==> config.mk <==
export PLATFORM = ihp-sg13g2
export DESIGN_NAME = sra_srl_seq
export DESIGN_NICKNAME = d
export VERILOG_FILES = /design/src/rtl/sra_srl_seq.sv
export SDC_FILE = /design/constraint.sdc
export NUM_CORES = 1
export LEC_CHECK = 0
export BUFFER_PORTS_ARGS = -buffer_cell sg13g2_buf_2
export CAP_MARGIN = 40
export CORE_MARGIN = 24
export CORE_UTILIZATION = 54
export DETAILED_ROUTE_END_ITERATION = 8
export GPL_TIMING_DRIVEN = 0
export PLACE_DENSITY = 0.83
export SLEW_MARGIN = 20
export SYNTH_ARGS = -nofsm -noshare
export SYNTH_HDL_FRONTEND = slang
export SYNTH_SLANG_ARGS = --single-unit
==> constraint.sdc <==
create_clock -name clock -period 1.4 [get_ports clock]
set_clock_uncertainty 0.15 [all_clocks]
set_input_delay 0 -clock clock [delete_from_list [all_inputs] [get_ports clock]]
set_output_delay 0 -clock clock [all_outputs]
set_load 0.05 [all_outputs]
==> src/rtl/sra_srl_seq.sv <==
// Multi-cycle 32-bit right shifter, logical or arithmetic.
// One log-stage per clock (16, 8, 4, 2, 1); result and done appear the cycle after the fifth stage.
module sra_srl_seq #(
  parameter int WIDTH  = 32,
  parameter int STAGES = 5
) (
  input  logic              clock,
  input  logic              reset,
  input  logic              start,
  input  logic [WIDTH-1:0]  in,
  input  logic [STAGES-1:0] amt,
  input  logic              arith,
  output logic [WIDTH-1:0]  out,
  output logic              busy,
  output logic              done
);

  localparam int KW = $clog2(STAGES);

  typedef enum logic {IDLE, SHIFT} state_t;

  state_t            state_q, state_d;
  logic [KW-1:0]     k_q, k_d;
  logic [WIDTH-1:0]  work_q, work_d;
  logic [STAGES-1:0] amt_q, amt_d;
  logic              fill_q, fill_d;
  logic [WIDTH-1:0]  out_q, out_d;
  logic              done_q, done_d;
  logic [WIDTH-1:0]  stage_val;

  // Shift right by 2^k, filling the vacated top bits with f.
  function automatic logic [WIDTH-1:0] stage_shift(input logic [WIDTH-1:0] w,
                                                   input logic [KW-1:0] k,
                                                   input logic f);
    logic [STAGES:0]    sh;
    logic [WIDTH-1:0]   ones;
    logic [WIDTH-1:0]   fill_mask;
    sh        = (STAGES+1)'(1) << k;
    ones      = '1;
    fill_mask = ~(ones >> sh);
    return (w >> sh) | (f ? fill_mask : '0);
  endfunction

  assign stage_val = amt_q[k_q] ? stage_shift(work_q, k_q, fill_q) : work_q;

  always_comb begin
    state_d = state_q;
    k_d     = k_q;
    work_d  = work_q;
    amt_d   = amt_q;
    fill_d  = fill_q;
    out_d   = out_q;
    done_d  = 1'b0;
    case (state_q)
      IDLE: begin
        if (start) begin
          work_d  = in;
          amt_d   = amt;
          fill_d  = arith & in[WIDTH-1];
          k_d     = KW'(STAGES-1);
          state_d = SHIFT;
        end
      end
      SHIFT: begin
        work_d = stage_val;
        // Last stage: publish the result directly so out never shows partial values.
        if (k_q == '0) begin
          out_d   = stage_val;
          done_d  = 1'b1;
          state_d = IDLE;
        end else begin
          k_d = k_q - KW'(1);
        end
      end
      default: state_d = IDLE;
    endcase
  end

  always_ff @(posedge clock) begin
    if (!reset) begin
      state_q <= IDLE;
      k_q     <= '0;
      work_q  <= '0;
      amt_q   <= '0;
      fill_q  <= 1'b0;
      out_q   <= '0;
      done_q  <= 1'b0;
    end else begin
      state_q <= state_d;
      k_q     <= k_d;
      work_q  <= work_d;
      amt_q   <= amt_d;
      fill_q  <= fill_d;
      out_q   <= out_d;
      done_q  <= done_d;
    end
  end

  assign out  = out_q;
  assign busy = (state_q == SHIFT);
  assign done = done_q;

endmodule

==> ihp-sg13g2_excerpts/config.mk <==
# Excerpt of ihp-sg13g2/config.mk
# A value set with ?= is a default, which the design's own settings replace.
export DONT_USE_CELLS += \
sg13g2_lgcp_1 \
sg13g2_sighold \
sg13g2_slgcp_1 \
sg13g2_dfrbp_2
export MIN_ROUTING_LAYER    ?= Metal2
export MAX_ROUTING_LAYER    ?= Metal5
==> ihp-sg13g2_excerpts/tech.lef <==
# Excerpt of ihp-sg13g2/lef/sg13g2_tech.lef
LAYER Metal1
  TYPE ROUTING ;
  DIRECTION HORIZONTAL ;
  PITCH 0.42 ;
  WIDTH 0.16 ;
END Metal1
LAYER Metal2
  TYPE ROUTING ;
  DIRECTION VERTICAL ;
  PITCH 0.48 ;
  WIDTH 0.20 ;
END Metal2
LAYER Metal3
  TYPE ROUTING ;
  DIRECTION HORIZONTAL ;
  PITCH 0.42 ;
  WIDTH 0.20 ;
END Metal3
LAYER Metal4
  TYPE ROUTING ;
  DIRECTION VERTICAL ;
  PITCH 0.48 ;
  WIDTH 0.20 ;
END Metal4
LAYER Metal5
  TYPE ROUTING ;
  DIRECTION HORIZONTAL ;
  PITCH 0.42 ;
  WIDTH 0.20 ;
END Metal5
# Excerpt of ihp-sg13g2/lef/sg13g2_stdcell.lef
SITE CoreSite
  CLASS CORE ;
  SIZE 0.48 BY 3.78 ;
END CoreSite
==> ihp-sg13g2_excerpts/setRC.tcl <==
# Excerpt of ihp-sg13g2/setRC.tcl
# kohm/um and pF/um, for estimates until the routed wires are extracted.
set_layer_rc -layer Metal2 -resistance 2.53519E-03 -capacitance 1.69121E-04
set_layer_rc -layer Metal3 -resistance 1.54329E-03 -capacitance 1.82832E-04
set_layer_rc -layer Metal4 -resistance 6.31424E-04 -capacitance 1.66454E-04
set_layer_rc -layer Metal5 -resistance 6.84051E-04 -capacitance 8.57431E-05
set_wire_rc -signal -resistance 2.07259E-03 -capacitance 1.73072E-04
set_wire_rc -clock -resistance 2.48603E-03 -capacitance 1.44812E-04
==> ihp-sg13g2_excerpts/cells.lib <==
/* Parts of the Liberty data used for synthesis and timing (excerpt, values as in the source). It
   holds, for a selection of cell families, the type with the most total area after synthesis of the
   first run. It also covers part of the worst setup path after synthesis of the first run. Delay
   tables are given for some arcs of that path, cut to the rows and columns near its slews and
   loads. The other tables are samples, cut to their first index points. Everything else is left
   out. */
/* ihp-sg13g2/lib/sg13g2_stdcell_typ_1p20V_25C.lib */
library (sg13g2_stdcell_typ_1p20V_25C) {
  delay_model : table_lookup;
  capacitive_load_unit (1,pf);
  leakage_power_unit : "1pW";
  time_unit : "1ns";
  voltage_unit : "1V";
  input_threshold_pct_fall : 50;
  input_threshold_pct_rise : 50;
  nom_temperature : 25;
  nom_voltage : 1.2;
  output_threshold_pct_fall : 50;
  output_threshold_pct_rise : 50;
  slew_lower_threshold_pct_fall : 20;
  slew_lower_threshold_pct_rise : 20;
  slew_upper_threshold_pct_fall : 80;
  slew_upper_threshold_pct_rise : 80;
  operating_conditions (sg13g2_stdcell_typ_1p20V_25C) {
    process : 1;
    temperature : 25;
    voltage : 1.2;
  }
  power_lut_template (POWER_7x7ds1) {
    variable_1 : input_transition_time;
    variable_2 : total_output_net_capacitance;
  }
  lu_table_template (TIMING_DELAY_7x7ds1) {
    variable_1 : input_net_transition;
    variable_2 : total_output_net_capacitance;
  }
  power_lut_template (passive_POWER_7x1ds1) {
    variable_1 : input_transition_time;
  }
  cell (sg13g2_a21oi_1) {
    area : 9.072;
    cell_leakage_power : 114.477;
    pin (Y) {
      direction : "output";
      function : "!((A1*A2)+B1)";
    }
    pin (A1) {
      direction : "input";
      capacitance : 0.00301392;
      rise_capacitance : 0.00298592;
      fall_capacitance : 0.00304192;
    }
    pin (A2) {
      direction : "input";
      capacitance : 0.00304949;
      rise_capacitance : 0.00309582;
      fall_capacitance : 0.00300316;
    }
    pin (B1) {
      direction : "input";
      capacitance : 0.00287829;
      rise_capacitance : 0.0029488;
      fall_capacitance : 0.00280779;
    }
  }
  cell (sg13g2_dfrbpq_1) {
    area : 48.9888;
    cell_leakage_power : 510.516;
    pin (Q) {
      direction : "output";
      function : "IQ";
      timing () {
        related_pin : "CLK";
        timing_sense : non_unate;
        timing_type : rising_edge;
        cell_rise (TIMING_DELAY_7x7ds1) {
          index_1 ("0.0186, 0.0966");
          index_2 ("0.039, 0.0648");
          values ( \
            "0.264872, 0.336742", \
            "0.303134, 0.374646" \
          );
        }
      }
    }
    pin (CLK) {
      direction : "input";
      capacitance : 0.00276968;
      rise_capacitance : 0.00296935;
      fall_capacitance : 0.00253673;
      internal_power () {
        rise_power (passive_POWER_7x1ds1) {
          index_1 ("0.0186, 0.0966, 0.174");
          values ( \
            "0.0110468, 0.0106605, 0.0106869" \
          );
        }
      }
    }
    pin (D) {
      direction : "input";
      capacitance : 0.00141962;
      rise_capacitance : 0.00140953;
      fall_capacitance : 0.00142972;
    }
    pin (RESET_B) {
      direction : "input";
      capacitance : 0.00508666;
      rise_capacitance : 0.00509659;
      fall_capacitance : 0.00507838;
    }
    ff (IQ,IQN) {
      clear : "RESET_B'";
      clocked_on : "CLK";
      next_state : "D";
    }
  }
  cell (sg13g2_inv_1) {
    area : 5.4432;
    pin (Y) {
      direction : "output";
      function : "!(A)";
      timing () {
        related_pin : "A";
        timing_sense : negative_unate;
        timing_type : combinational;
        cell_rise (TIMING_DELAY_7x7ds1) {
          index_1 ("0.0186, 0.0966, 0.174");
          index_2 ("0.001, 0.0234");
          values ( \
            "0.0205647, 0.0848969", \
            "0.0398334, 0.127379", \
            "0.0494593, 0.16103" \
          );
        }
      }
    }
    pin (A) {
      direction : "input";
      capacitance : 0.00286745;
      rise_capacitance : 0.0029192;
      fall_capacitance : 0.00281571;
    }
  }
  cell (sg13g2_mux2_1) {
    area : 18.144;
    cell_leakage_power : 246.339;
    pin (X) {
      direction : "output";
      function : "(!S*A0)+(S*A1)";
    }
    pin (A0) {
      direction : "input";
      capacitance : 0.00278055;
      rise_capacitance : 0.00282301;
      fall_capacitance : 0.00273808;
    }
    pin (A1) {
      direction : "input";
      capacitance : 0.00288461;
      rise_capacitance : 0.0029269;
      fall_capacitance : 0.00284232;
    }
    pin (S) {
      direction : "input";
      capacitance : 0.00505031;
      rise_capacitance : 0.00509659;
      fall_capacitance : 0.00500403;
    }
  }
  cell (sg13g2_nand2_1) {
    area : 7.2576;
    cell_leakage_power : 81.2456;
    pin (Y) {
      direction : "output";
      function : "!(A*B)";
      timing () {
        related_pin : "B";
        timing_sense : negative_unate;
        timing_type : combinational;
        cell_fall (TIMING_DELAY_7x7ds1) {
          index_1 ("0.0186, 0.0966");
          index_2 ("0.001, 0.0234, 0.039");
          values ( \
            "0.0350609, 0.128175, 0.191859", \
            "0.0596944, 0.16506, 0.229528" \
          );
        }
      }
    }
    pin (A) {
      direction : "input";
      capacitance : 0.00288593;
      rise_capacitance : 0.00292764;
      fall_capacitance : 0.00284422;
    }
    pin (B) {
      direction : "input";
      capacitance : 0.00297812;
      rise_capacitance : 0.00309603;
      fall_capacitance : 0.0028602;
    }
  }
  cell (sg13g2_o21ai_1) {
    area : 9.072;
    cell_leakage_power : 126.64;
    pin (Y) {
      direction : "output";
      function : "!((A1+A2)*B1)";
      timing () {
        related_pin : "A2";
        timing_sense : negative_unate;
        timing_type : combinational;
        cell_rise (TIMING_DELAY_7x7ds1) {
          index_1 ("0.0186, 0.0966");
          index_2 ("0.001, 0.0234");
          values ( \
            "0.0584838, 0.216364", \
            "0.0878974, 0.251992" \
          );
        }
      }
      internal_power () {
        related_pin : "B1";
        rise_power (POWER_7x7ds1) {
          index_1 ("0.0186, 0.0966, 0.174");
          index_2 ("0.001, 0.0234, 0.039");
          values ( \
            "0.00172614, 0.00224959, 0.00224182", \
            "0.00156982, 0.00200902, 0.00204874", \
            "0.00172095, 0.00186158, 0.00200056" \
          );
        }
      }
    }
    pin (A1) {
      direction : "input";
      capacitance : 0.00337155;
      rise_capacitance : 0.00346418;
      fall_capacitance : 0.00327892;
    }
    pin (A2) {
      direction : "input";
      capacitance : 0.0033406;
      rise_capacitance : 0.00352754;
      fall_capacitance : 0.00315366;
    }
    pin (B1) {
      direction : "input";
      capacitance : 0.00320963;
      rise_capacitance : 0.00329962;
      fall_capacitance : 0.00311964;
    }
  }
}
==> The excerpt's cells in the synthesized netlist of the first run <==
{ "synth_cell_usage": {"columns": ["lib_cell", "count", "total_area_um2"], "rows": [
  ["dfrbpq_1", 75, 3674.2],
  ["o21ai_1", 112, 1016.1],
  ["mux2_1", 40, 725.8],
  ["a21oi_1", 66, 598.8],
  ["nand2_1", 73, 529.8],
  ["inv_1", 27, 147.0],
  ["types not in the excerpt (23)", 268, 2813.1],
  ["total", 661, 9504.6]
]} }

==> Slew, load and delay along the worst setup path after synthesis of the first run <==
Ideal clock, no wire load.
{ "synth_launch": {"path_type": "register to register", "launch_clock_arrival_ns": 0.0000} }
{ "synth_path_arcs": {"columns": ["lib_cell", "arc", "edges", "input_transition_ns", "fanout", "load_cap_pF", "cell_delay_ns", "t_out_ns"], "rows": [
  ["dfrbpq_1", "CLK -> Q", "rise -> rise", 0.0000, 2, 0.0527, 0.2938, 0.2938],
  ["buf_2", "A -> X", "rise -> rise", 0.2204, 6, 0.0161, 0.1525, 0.4464],
  ["nor2b_1", "B_N -> Y", "rise -> rise", 0.0516, 3, 0.0088, 0.1320, 0.5784],
  ["and2_1", "B -> X", "rise -> rise", 0.0920, 1, 0.0027, 0.1051, 0.6835],
  ["buf_2", "A -> X", "rise -> rise", 0.0278, 7, 0.0207, 0.0908, 0.7743],
  ["nand2_1", "B -> Y", "rise -> fall", 0.0536, 1, 0.0036, 0.0573, 0.8316],
  ["buf_4", "A -> X", "fall -> fall", 0.0424, 10, 0.0321, 0.0955, 0.9271],
  ["inv_1", "A -> Y", "fall -> rise", 0.0396, 8, 0.0233, 0.0961, 1.0232],
  ["o21ai_1", "B1 -> Y", "rise -> fall", 0.1031, 1, 0.0032, 0.0634, 1.0866],
  ["o21ai_1", "A2 -> Y", "fall -> rise", 0.0463, 1, 0.0014, 0.0719, 1.1584]
]} }
{ "synth_path_end": {"t_arrival_ns": 1.1584, "t_required_ns": 1.1219, "slack_ns": -0.0366} }

==> summary.txt, run 1 <==
Worst setup path
  • Worst path arrival time: between 1500 and 2000 ps
  • Crit path max-delay family: buffers and inverters
  • Slowest library cell on the worst path: a221oi_1
  • Crit Path Class: reg -> reg
  • Worst flop-to-flop path startpoint: k_q[1]
  • RR Endpoint: work_q[9]
  • R2R setup slack: -480 ps
  • Crit-path max FO: 8
  • CP peak stage delay: 270 ps
  • Worst EP required: 1410 ps
  • R2R cell count: 11
  • Element type at the critical path end: flop
  • Worst Path Buf+Inv: 6
  • CP Launch Type: flop
  • CP Cell Sequence: buf_8 > buf_16 > buf_2 > buf_8 > buf_16 > o21ai_1 > buf_2 > nor2_2 > o21ai_1 > nand3_1 > a221oi_1

Floorplanning
  • Width of the die: 180.7 um
  • Die area: 32640 um2
  • Initial Utilization: 55.83%
  • Site row count: 34
  • Ports: 75
  • Tap Count: 0
  • Die Ht: between 150 and 200 um
  • Core area: 17030 um2

Detailed routing
  • Wl on Metal2: roughly 15000 um
  • Remaining antenna violation count: 0
  • Routed Metal4 length: 9383 um
  • Router iterations before antenna repair: 9
  • DRC viols: 0
  • Initial DRC count: 1347
  • Final WL: 40390 um
  • Via count: 7764
  • Routed wl Metal3: 14250 um
  • Top sig layer: Metal5
  • Wire length per cell: 41.04 um
  • DR vias/cell: 7.890

Global route
  • GR Overflow Total: 0
  • GRT Total Usage: 13.78%
  • Initial antenna violation count: 0
  • Vias in the first global route: 6753
  • Global-route wire length before repair: 50850 um
  • Largest net degree at the start of global routing: 17

Clocking
  • CTS tree: built
  • CTS Buffer Depth: 2
  • Clk sinks: 75
  • Htree depth: 4
  • CTS Buf Count: 17
  • Worst-Skew Late Latency: 350 ps
  • Root buffer cell: buf_4
  • Reg clk slew, reported paths: 40 ps

Pwr
  • Pwr per Cell Area: 471.4 nW/um2
  • Leak pwr: 341.4 nW
  • Worst VDD drop: 5290 uV

STA
  • Final hold slack: 79.89 ps
  • Final worst setup slack: -481.6 ps
  • Setup TNS: -16800 ps
  • Hold Fails Final Rpt: 0
  • Max-fanout violation count: 1
  • Slew of the pin with the lowest slew margin: ~380 ps
  • Final Max Tran Viols: 0
  • Tmin final: 1882 ps
  • RSZ-0062 raised after global routing: yes
  • Setup violators final: 64
  • Tcrit/Tclk final: 134.4%
  • Max transition margin: 84.69%
  • Max Fclk: 531.5 MHz

Synthesis
  • Syn. warnings: 1
  • Synthesized area: 9506 um2
  • Synth cell types: 29
  • Synthesized flop and latch total: 75
  • Avg Inst Size Synth: 14.38 um2
  • Post-synthesis instance total: between 600 and 700
  • Sequential share of the synthesized area: 38.66%

Status
  • Violated checks: fanout limit, setup timing
  • Status: finished, violations left

Worst hold path
  • Hold Startpoint: amt[3]
  • Worst Hold Depth: 4
  • Worst Hold Class: in -> reg
  • Hold Path Sink: amt_q[3]

Place
  • HPWL Detailed: 22960 um
  • Port bufs: 72
  • Final GP Congestion: 0.5944

Finish
  • Nets: 1012
  • Fillers: 571
  • Share of cells above drive strength 1: 24.29%
  • Number of diodes: 0
  • Synth-to-layout area growth: 46.04%
  • Final core utilization: 81.53%

Job
  • Max cap viols: 0
-- worst max-delay path by stage --
| stage | start | end | slack, ps | cells past startpoint |
|---|---|---|---|---|
| 3_3_place_gp | k_q[0] | out[14] | -220 | 9 |
| 4_1_cts | k_q[1] | work_q[12] | -150 | 11 |
| 3_5_place_dp | k_q[1] | out[2] | -670 | 11 |
| 2_1_floorplan | k_q[1] | work_q[12] | 20 | 9 |
| 6_report | k_q[1] | work_q[9] | -480 | 11 |
| 5_1_grt | k_q[1] | work_q[9] | -440 | 11 |
-- flip-flops by register name (all words and copies together) (netlist names) --
register	count
fill_q	1
k_q	3
out	32
busy	1
work_q	32
amt_q	5
done	1
-- worst register-to-register path, stage by stage (launching register included) --
cell	delay [ps]
dfrbpq_2	190
buf_8	80
buf_16	80
buf_2	90
buf_8	80
buf_16	80
o21ai_1	110
buf_2	160
nor2_2	60
o21ai_1	150
nand3_1	200
a221oi_1	270
-- logic make-up after synthesis --
kind of cell / after synthesis / synth area share [%]
other: 1 / 0.07636
flip-flops: 75 / 38.66
XOR/XNOR: 1 / 0.1527
buffers and inverters: 104 / 8.361
AND/OR/NAND/NOR: 191 / 16.74
multiplexers: 47 / 10.44
AO/OA/AOI/OAI: 242 / 25.57
-- layer usage --
| metal | vias to the layer above | GRT usage (%) |
|---|---|---|
| Metal2 | 3318 | 31.67 |
| Metal5 | - | 0.6906 |
| Metal1 | 2978 | - |
| Metal3 | 1168 | 19.56 |
| Metal4 | 300 | 5.073 |
-- cell usage after synthesis, drive strengths merged --
library cell | number | area, um2
a21o | 8 | 101.6
a21oi | 66 | 598.8
a221oi | 29 | 420.9
a22oi | 27 | 292.9
and2 | 22 | 199.6
and3 | 2 | 25.40
buf | 77 | 647.7
dfrbpq | 75 | 3674
inv | 27 | 147.0
mux2 | 40 | 725.8
mux4 | 7 | 266.7
nand2 | 73 | 529.8
nand2b | 17 | 154.2
nand3 | 22 | 199.6
nand3b | 1 | 12.70
nand4 | 2 | 21.77
nor2 | 26 | 196.0
nor2b | 8 | 72.58
nor3 | 6 | 54.43
nor4 | 3 | 32.66
o21ai | 112 | 1016
or2 | 6 | 54.43
or3 | 3 | 38.10
tiehi | 1 | 7.258
xor2 | 1 | 14.52
-- final cells by class --
class,count,area (um2),area share [%]
Buffer,74,854.6,6.156
Clock buffer,27,464.5,3.346
Clock inverter,5,27.22,0.1961
Inverter,27,156.0,1.124
Multi-Input combinational cell,481,5264,37.92
Sequential cell,75,3678,26.49
Tie cell,75,544.3,3.921
Timing Repair Buffer,220,2894,20.85
-- stage by stage --
step	total power [W]	cells	worst slack (ps)	area [um2]
2_1_floorplan	0.003972	735	21.47	10040
3_3_place_gp	0.004282	807	-223.6	10700
3_5_place_dp	0.004377	857	-669.6	11060
4_1_cts	0.006196	956	-151.0	13250
5_1_grt	0.006682	984	-440.0	13880
6_report	0.006544	984	-481.6	13880
-- power by group --
part,internal (W),switching (W)
clock,0.000954,0.000672
sequential,0.00311,0.0000963
combinational,0.000692,0.00102
-- layout by cell type (no fill, tap or decap), types with 3 or more instances in the layout --
cell type,instances
a21o_1,8
a21oi_1,38
a21oi_2,28
a221oi_1,29
a22oi_1,27
and2_1,18
and2_2,4
buf_1,98
buf_16,10
buf_2,102
buf_4,21
buf_8,48
dfrbpq_1,73
dlygate4sd3_1,42
inv_1,29
mux2_1,38
mux4_1,7
nand2_1,70
nand2_2,3
nand2b_1,16
nand3_1,22
nor2_1,18
nor2_2,8
nor2b_1,4
nor2b_2,4
nor3_1,5
o21ai_1,112
or2_1,6
or3_1,3
tiehi,75
-- what timing repair did --
action | in CTS | in global routing
setup buffers | 26 | 31
pin swaps | 41 | 49
hold buffers | 42 | 0
hold endpoints to repair | 47 | 0
resized for setup | 146 | 62
endpoints found under the setup margin | 69 | 65
Note: power is estimated with default switching activity, not from simulation.
==> run 2, diff against run 1 <==
Settings changed: CORE_UTILIZATION 54 to 55, PLACE_DENSITY 0.83 to 0.81, SKIP_LAST_GASP set to 1.
Clock period 1.4 ns to 2 ns, I/O delays scaled along.
==> run 2 against run 1 <==
The run ends with fanout limit unresolved. Non-clock buffer count fell by 48. Combinational power is 46% lower. Wire length is 28% lower. Critical path depth decreased by 1. Sequential cell count is the same. Sequential power is 31% lower. Die area decreased by 1.3%. Core utilization shrank 8.7 points. Critical path type unchanged. Largest power group unchanged.
==> summary.txt, run 2 (synthesis results as in run 1) <==
Clocking
  • Root buffer cell: buf_4 (unchanged)
  • Reg clk slew, reported paths: 30 ps (was 40 ps)
  • Clk sinks: 75 (unchanged)
  • CTS Buf Count: 17 (unchanged)
  • Htree depth: 4 (unchanged)
  • CTS Buffer Depth: 2 (unchanged)
  • CTS tree: built (unchanged)
  • Worst-Skew Late Latency: 340 ps (was 350 ps)

Detailed routing
  • DR vias/cell: 6.834 (was 7.890)
  • Router iterations before antenna repair: 5 (was 9)
  • Wire length per cell: 31.50 um (was 41.04 um)
  • Routed wl Metal3: 12240 um (was 14250 um)
  • Wl on Metal2: 12060 um (was 14680 um)
  • Initial DRC count: 889 (was 1347)
  • Via count: 6328 (was 7764)
  • Routed Metal4 length: 4449 um (was 9383 um)
  • Remaining antenna violation count: 0 (unchanged)
  • Top sig layer: Metal5 (unchanged)
  • DRC viols: 0 (unchanged)
  • Final WL: 29170 um (was 40390 um)

Pwr
  • Pwr Total: 0.004177 W (was 0.006544 W)
  • Leak pwr: 368.0 nW (was 341.4 nW)
  • Sw Share: 24.81% (was 27.35%)
  • Switch Pwr: 0.001036 W (was 0.001790 W)
  • Power share of the clock group: 24.6% (was 24.8%)
  • Pwr per Cell Area: 340.4 nW/um2 (was 471.4 nW/um2)
  • Internal power: 0.003140 W (was 0.004754 W)
  • Sequential power share: 53.5% (was 49.0%)
  • Logic pwr share: 21.9% (was 26.2%)
  • Worst VDD drop: 11980 uV (was 5290 uV)

Finish
  • Fillers: 772 (was 571)
  • Commonest non-fill, non-tap cell in the layout: o21ai_1 (unchanged)
  • Multi-input combinational cell area: 5040 um2 (was 5264 um2)
  • Synth-to-layout area growth: 29.09% (was 46.04%)
  • Leading cell types in the layout, fill and taps excluded: o21ai_1 (112), buf_2 (100), buf_1 (94), dfrbpq_1 (75), tiehi (75) (was o21ai_1 (112), buf_2 (102), buf_1 (98), tiehi (75), dfrbpq_1 (73))
  • Register area: 3674 um2 (was 3678 um2)
  • Number of diodes: 0 (unchanged)
  • Final core utilization: 72.86% (was 81.53%)
  • Share of cells above drive strength 1: 13.71% (was 24.29%)
  • Nets: 964 (was 1012)

STA
  • Setup violators final: 0 (was 64)
  • Tmin final: 1974 ps (was 1882 ps)
  • Final Max Tran Viols: 0 (unchanged)
  • Max Fclk: 506.6 MHz (was 531.5 MHz)
  • Max transition margin: 86.28% (was 84.69%)
  • Final worst setup slack: 26.22 ps (was -481.6 ps)
  • Hold Fails Final Rpt: 0 (unchanged)
  • Slew of the pin with the lowest slew margin: 344.1 ps (was 383.8 ps)
  • Setup TNS: 0 ps (was -16800 ps)
  • Max-fanout violation count: 1 (unchanged)
  • Tcrit/Tclk final: 98.69% (was 134.4%)

Global route
  • Largest net degree at the start of global routing: 17 (unchanged)
  • Vias in the first global route: 6092 (was 6753)
  • GRT Total Usage: 12.28% (was 13.78%)
  • Global-route wire length before repair: 43250 um (was 50850 um)
  • Initial antenna violation count: 0 (unchanged)
  • GR Overflow Total: 0 (unchanged)

Place
  • Port bufs: 72 (unchanged)
  • Post-Place Setup Slack: -65.16 ps (was -669.6 ps)
  • Final GP Congestion: 0.5912 (was 0.5944)
  • HPWL Detailed: 22910 um (was 22960 um)

Worst setup path
  • Worst path arrival time: 2050 ps (was 1900 ps)
  • Worst EP required: 2080 ps (was 1410 ps)
  • Crit Path Class: reg -> reg (unchanged)
  • Element type at the critical path end: flop (unchanged)
  • CP Cell Sequence: buf_8 > buf_2 > buf_2 > buf_1 > buf_1 > buf_2 > a22oi_1 > o21ai_1 > a22oi_1 > a21o_1 (was buf_8 > buf_16 > buf_2 > buf_8 > buf_16 > o21ai_1 > buf_2 > nor2_2 > o21ai_1 > nand3_1 > a221oi_1)
  • CP peak stage delay: 230 ps (was 270 ps)
  • Crit-path most repeated cell: buf_2
  • Slowest library cell on the worst path: buf_1 (was a221oi_1)
  • Crit-path max FO: 8 (unchanged)
  • CP Launch Type: flop (unchanged)

Floorplanning
  • Initial Utilization: 56.44% (was 55.83%)
  • Die Ht: 179.5 um (was 180.7 um)
  • Ports: 75 (unchanged)
  • Core area: 16840 um2 (was 17030 um2)
  • Die area: 32210 um2 (was 32640 um2)
  • Tap Count: 0 (unchanged)
  • Width of the die: 179.5 um (was 180.7 um)
  • Site row count: 34 (unchanged)

Status
  • Status: finished, violations left (unchanged)
  • Violated checks: fanout limit (was fanout limit, setup timing)

Job
  • Max cap viols: 0 (unchanged)

Worst hold path
  • Worst Hold Class: in -> reg (unchanged)
run 2: cell count changes in the layout (fill, tap and decap cells not counted), moves of 6 or more:
cell	before	now
buf_4	21	5
nor2_2	8	2
buf_8	48	18
buf_16	10	0
a21oi_2	28	2
a21oi_1	38	64
nor2_1	18	24
run 2: per-stage QoR:
step	area, um2	instances	hold slack, ps
finish	12270	926	65.10
global route	12270	926	29.16
CTS	12240	925	37.28
detailed placement	11060	857	27.19
global placement	10700	807	20.49
floorplan	10040	735	-44.24
run 2: final timing paths:
path | to | start | slack, ps | depth (start not counted)
hold reg to reg | out[27] | out[27] | 130 | 2
setup reg to reg | out[26] | k_q[1] | 30 | 10
setup / recovery | out[26] | k_q[1] | 30 | 10
hold / removal | amt_q[4] | amt[4] | 70 | 4
run 2: layer usage:
layer   vias to the layer above  GRT usage, %
Metal1                     2865             -
Metal2                     2803         28.37
Metal4                       57         3.502
Metal5                        -        0.2890
Metal3                      603         18.46
run 2: layout make-up:
type,instances,share of cell area [%]
Timing Repair Buffer,169,14.65
Inverter,27,1.198
Sequential cell,75,29.94
Clock buffer,17,3.194
Multi-Input combinational cell,481,41.08
Buffer,77,5.279
Clock inverter,5,0.2218
Tie cell,75,4.436
run 2: what timing repair did:
item                                    4_1_cts  5_1_grt
gates resized for setup                       4        9
hold endpoints to repair                     46        0
endpoints found under the setup margin       16       42
hold buffers                                 46        0
setup buffers                                 0        1
pin swaps                                     0        1
run 2: power by group through the flow:
stage | clock network [W] | logic, W | registers, W
after floorplan | 0 | 0.000473 | 0.00231
after global placement | 0 | 0.000753 | 0.00225
after detailed placement | 0 | 0.000814 | 0.00225
after CTS | 0.00104 | 0.000878 | 0.00223
after global routing | 0.00110 | 0.000970 | 0.00224
final | 0.00103 | 0.000915 | 0.00223
run 2: worst max-delay path, delay by kind of cell, from the launching register on:
family	cells	cell delay [ps]
buffers and inverters	6	950
AOI/OAI and AO/OA	4	550
DFF	1	210
==> run 3, diff against run 2 <==
Settings changed: CORE_UTILIZATION 55 to 48, PLACE_DENSITY 0.81 to 0.73.
==> run 3 against run 2 <==
The flow still finishes with violations (fanout limit). Core utilization shrank 6.9 points. Non-clock buffer count grew 2. Die area increased by 11%. Sequential power about the same. Power up 17%. Critical path depth rose by 1. Largest cell class unchanged. Setup slack better by 49 ps.
==> summary.txt, run 3 (synthesis results as in run 1) <==
Clocking
  • Htree depth: 4 (unchanged)
  • CTS Buf Count: 17 (unchanged)
  • Root buffer cell: buf_8 (was buf_4)
  • CTS tree: built (unchanged)
  • Worst-Skew Late Latency: 300 ps (was 340 ps)
  • CTS Buffer Depth: 2 (unchanged)
  • Reg clk slew, reported paths: 30 ps (about the same)
  • Clk sinks: 75 (unchanged)

STA
  • Slew of the pin with the lowest slew margin: 337.8 ps (was 344.1 ps)
  • Final Max Tran Viols: 0 (unchanged)
  • Max-fanout violation count: 1 (unchanged)
  • Max Fclk: 519.5 MHz (was 506.6 MHz)
  • Hold Fails Final Rpt: 0 (unchanged)
  • Setup violators final: 0 (unchanged)
  • RSZ-0062 raised after global routing: no
  • Tcrit/Tclk final: 96.24% (was 98.69%)
  • Max transition margin: 86.53% (was 86.28%)
  • Tmin final: 1925 ps (was 1974 ps)

Worst setup path
  • Crit-path max FO: 8 (unchanged)
  • Crit Path Class: reg -> reg (unchanged)
  • R2R setup slack: 80 ps (was 30 ps)
  • Critical path origin: k_q[1] (unchanged)
  • Element type at the critical path end: flop (unchanged)
  • Worst EP required: 2000 ps (was 2080 ps)
  • Critical path destination: work_q[11] (was out[26])
  • R2R cell count: 11 (was 10)
  • RR Endpoint: work_q[11] (was out[26])
  • Worst flop-to-flop path startpoint: k_q[1] (unchanged)
  • Worst path arrival time: 1930 ps (was 2050 ps)
  • CP Launch Type: flop (unchanged)

Detailed routing
  • Router iterations before antenna repair: 5 (unchanged)
  • DR vias/cell: 6.769 (was 6.834)
  • Routed Metal4 length: 4258 um (was 4449 um)
  • Wire length per cell: 32.45 um (was 31.50 um)
  • Via count: 6282 (was 6328)
  • DRC viols: 0 (unchanged)
  • Remaining antenna violation count: 0 (unchanged)
  • Routed wl Metal3: 12480 um (was 12240 um)
  • Final WL: 30110 um (was 29170 um)
  • Initial DRC count: 695 (was 889)
  • Wl on Metal2: 12680 um (was 12060 um)

Pwr
  • Worst VDD drop: 6275 uV (was 11980 uV)
  • Pwr per Cell Area: 386.9 nW/um2 (was 340.4 nW/um2)
  • Leak pwr: 491.4 nW (was 368.0 nW)

Finish
  • Nets: 966 (was 964)
  • Multi-input combinational cell area: 5040 um2 (unchanged)
  • Number of diodes: 0 (unchanged)
  • Leading cell types in the layout, fill and taps excluded: o21ai_1 (112), buf_2 (103), buf_1 (96), dfrbpq_1 (75), tiehi (75) (was o21ai_1 (112), buf_2 (100), buf_1 (94), dfrbpq_1 (75), tiehi (75))
  • Share of cells above drive strength 1: 13.90% (was 13.71%)
  • Register area: 3674 um2 (unchanged)
  • Synth-to-layout area growth: 32.79% (was 29.09%)
  • Final core utilization: 65.96% (was 72.86%)
  • Finished layout cell area: 12620 um2 (was 12270 um2)
  • Fillers: 968 (was 772)
  • Commonest non-fill, non-tap cell in the layout: o21ai_1 (unchanged)

Floorplanning
  • Tap Count: 0 (unchanged)
  • Site row count: 36 (was 34)
  • Width of the die: 188.7 um (was 179.5 um)
  • Die Ht: 188.7 um (was 179.5 um)
  • Die area: 35620 um2 (was 32210 um2)
  • Initial Utilization: 49.67% (was 56.44%)
  • Ports: 75 (unchanged)
  • Core area: 19140 um2 (was 16840 um2)

Global route
  • GR Overflow Total: 0 (unchanged)
  • Initial antenna violation count: 0 (unchanged)
  • GRT Total Usage: 11.20% (was 12.28%)
  • Vias in the first global route: 6147 (was 6092)
  • Largest net degree at the start of global routing: 17 (unchanged)
  • Global-route wire length before repair: 44740 um (was 43250 um)

Place
  • Final GP Congestion: 0.5530 (was 0.5912)
  • DP Area: 11060 um2 (unchanged)
  • Port bufs: 72 (unchanged)
  • HPWL Detailed: 23720 um (was 22910 um)

Worst hold path
  • Worst Hold Class: in -> reg (unchanged)

Status
  • Violated checks: fanout limit (unchanged)
  • Status: finished, violations left (unchanged)

Job
  • Max cap viols: 0 (unchanged)
## run 3: cell count changes in the layout (fill, tap and decap cells not counted), sizes merged
cell         previous run  this run
buf                   217       221
dlygate4sd3            46        44
## run 3: final cells by class
cell class	count	area share, %
Clock buffer	17	5.936
Timing Repair Buffer	171	14.20
Buffer	77	5.132
Tie cell	75	4.312
Clock inverter	5	0.2156
Sequential cell	75	29.11
Multi-Input combinational cell	481	39.93
Inverter	27	1.164
## run 3: worst max-delay path: stages, from the launching register on
cell and delay, ps:
dfrbpq_1 210, buf_8 90, buf_2 130, mux2_1 210, a22oi_1 80, buf_2 130, and2_1 100, buf_2 140
buf_4 130, buf_2 160, a21oi_1 100, a221oi_1 170
## run 3: report_power, final
part | total, W | switching (W) | internal (W)
clock | 0.00173 | 0.000529 | 0.00120
combinational | 0.000913 | 0.000562 | 0.000351
sequential | 0.00224 | 0.0000573 | 0.00218
total | 0.00488 | 0.00115 | 0.00373
## run 3: worst min path at each step
stage	start	endpoint	slack, ps	depth (start not counted)
3_3_place_gp	amt[3]	amt_q[3]	20	3
2_1_floorplan	amt[0]	amt_q[0]	-40	2
3_5_place_dp	amt[3]	amt_q[3]	30	3
5_1_grt	amt[1]	amt_q[1]	110	4
6_report	amt[3]	amt_q[3]	110	4
4_1_cts	amt[3]	amt_q[3]	100	4
## run 3: per-layer routing
layer	track usage, %	vias up	share of wire (%)
Metal2	25.64	2772	42
Metal1	-	2868	-
Metal5	0.3512	-	2.3
Metal3	17.06	559	41
Metal4	3.015	83	14
## run 3: repair_timing
action / CTS / global route
pin swaps: 0 / 3
hold buffers: 44 / 0
endpoints found under the hold margin: 45 / 0
resized for setup: 3 / 11
setup buffers: 0 / 5
endpoints found under the setup margin: 5 / 51
## run 3: per-stage QoR
stage               hold slack (ps)  total power [W]  worst slack [ps]  instances  TNS [ps]
global route                  112.5         0.005035             22.29        928         0
finish                        111.6         0.004884             75.13        928         0
detailed placement            30.58         0.003074            -67.79        857    -188.5
CTS                           103.9         0.004874             2.222        923         0
global placement              20.40         0.003008             360.2        807         0
floorplan                    -44.24         0.002780             563.4        735         0
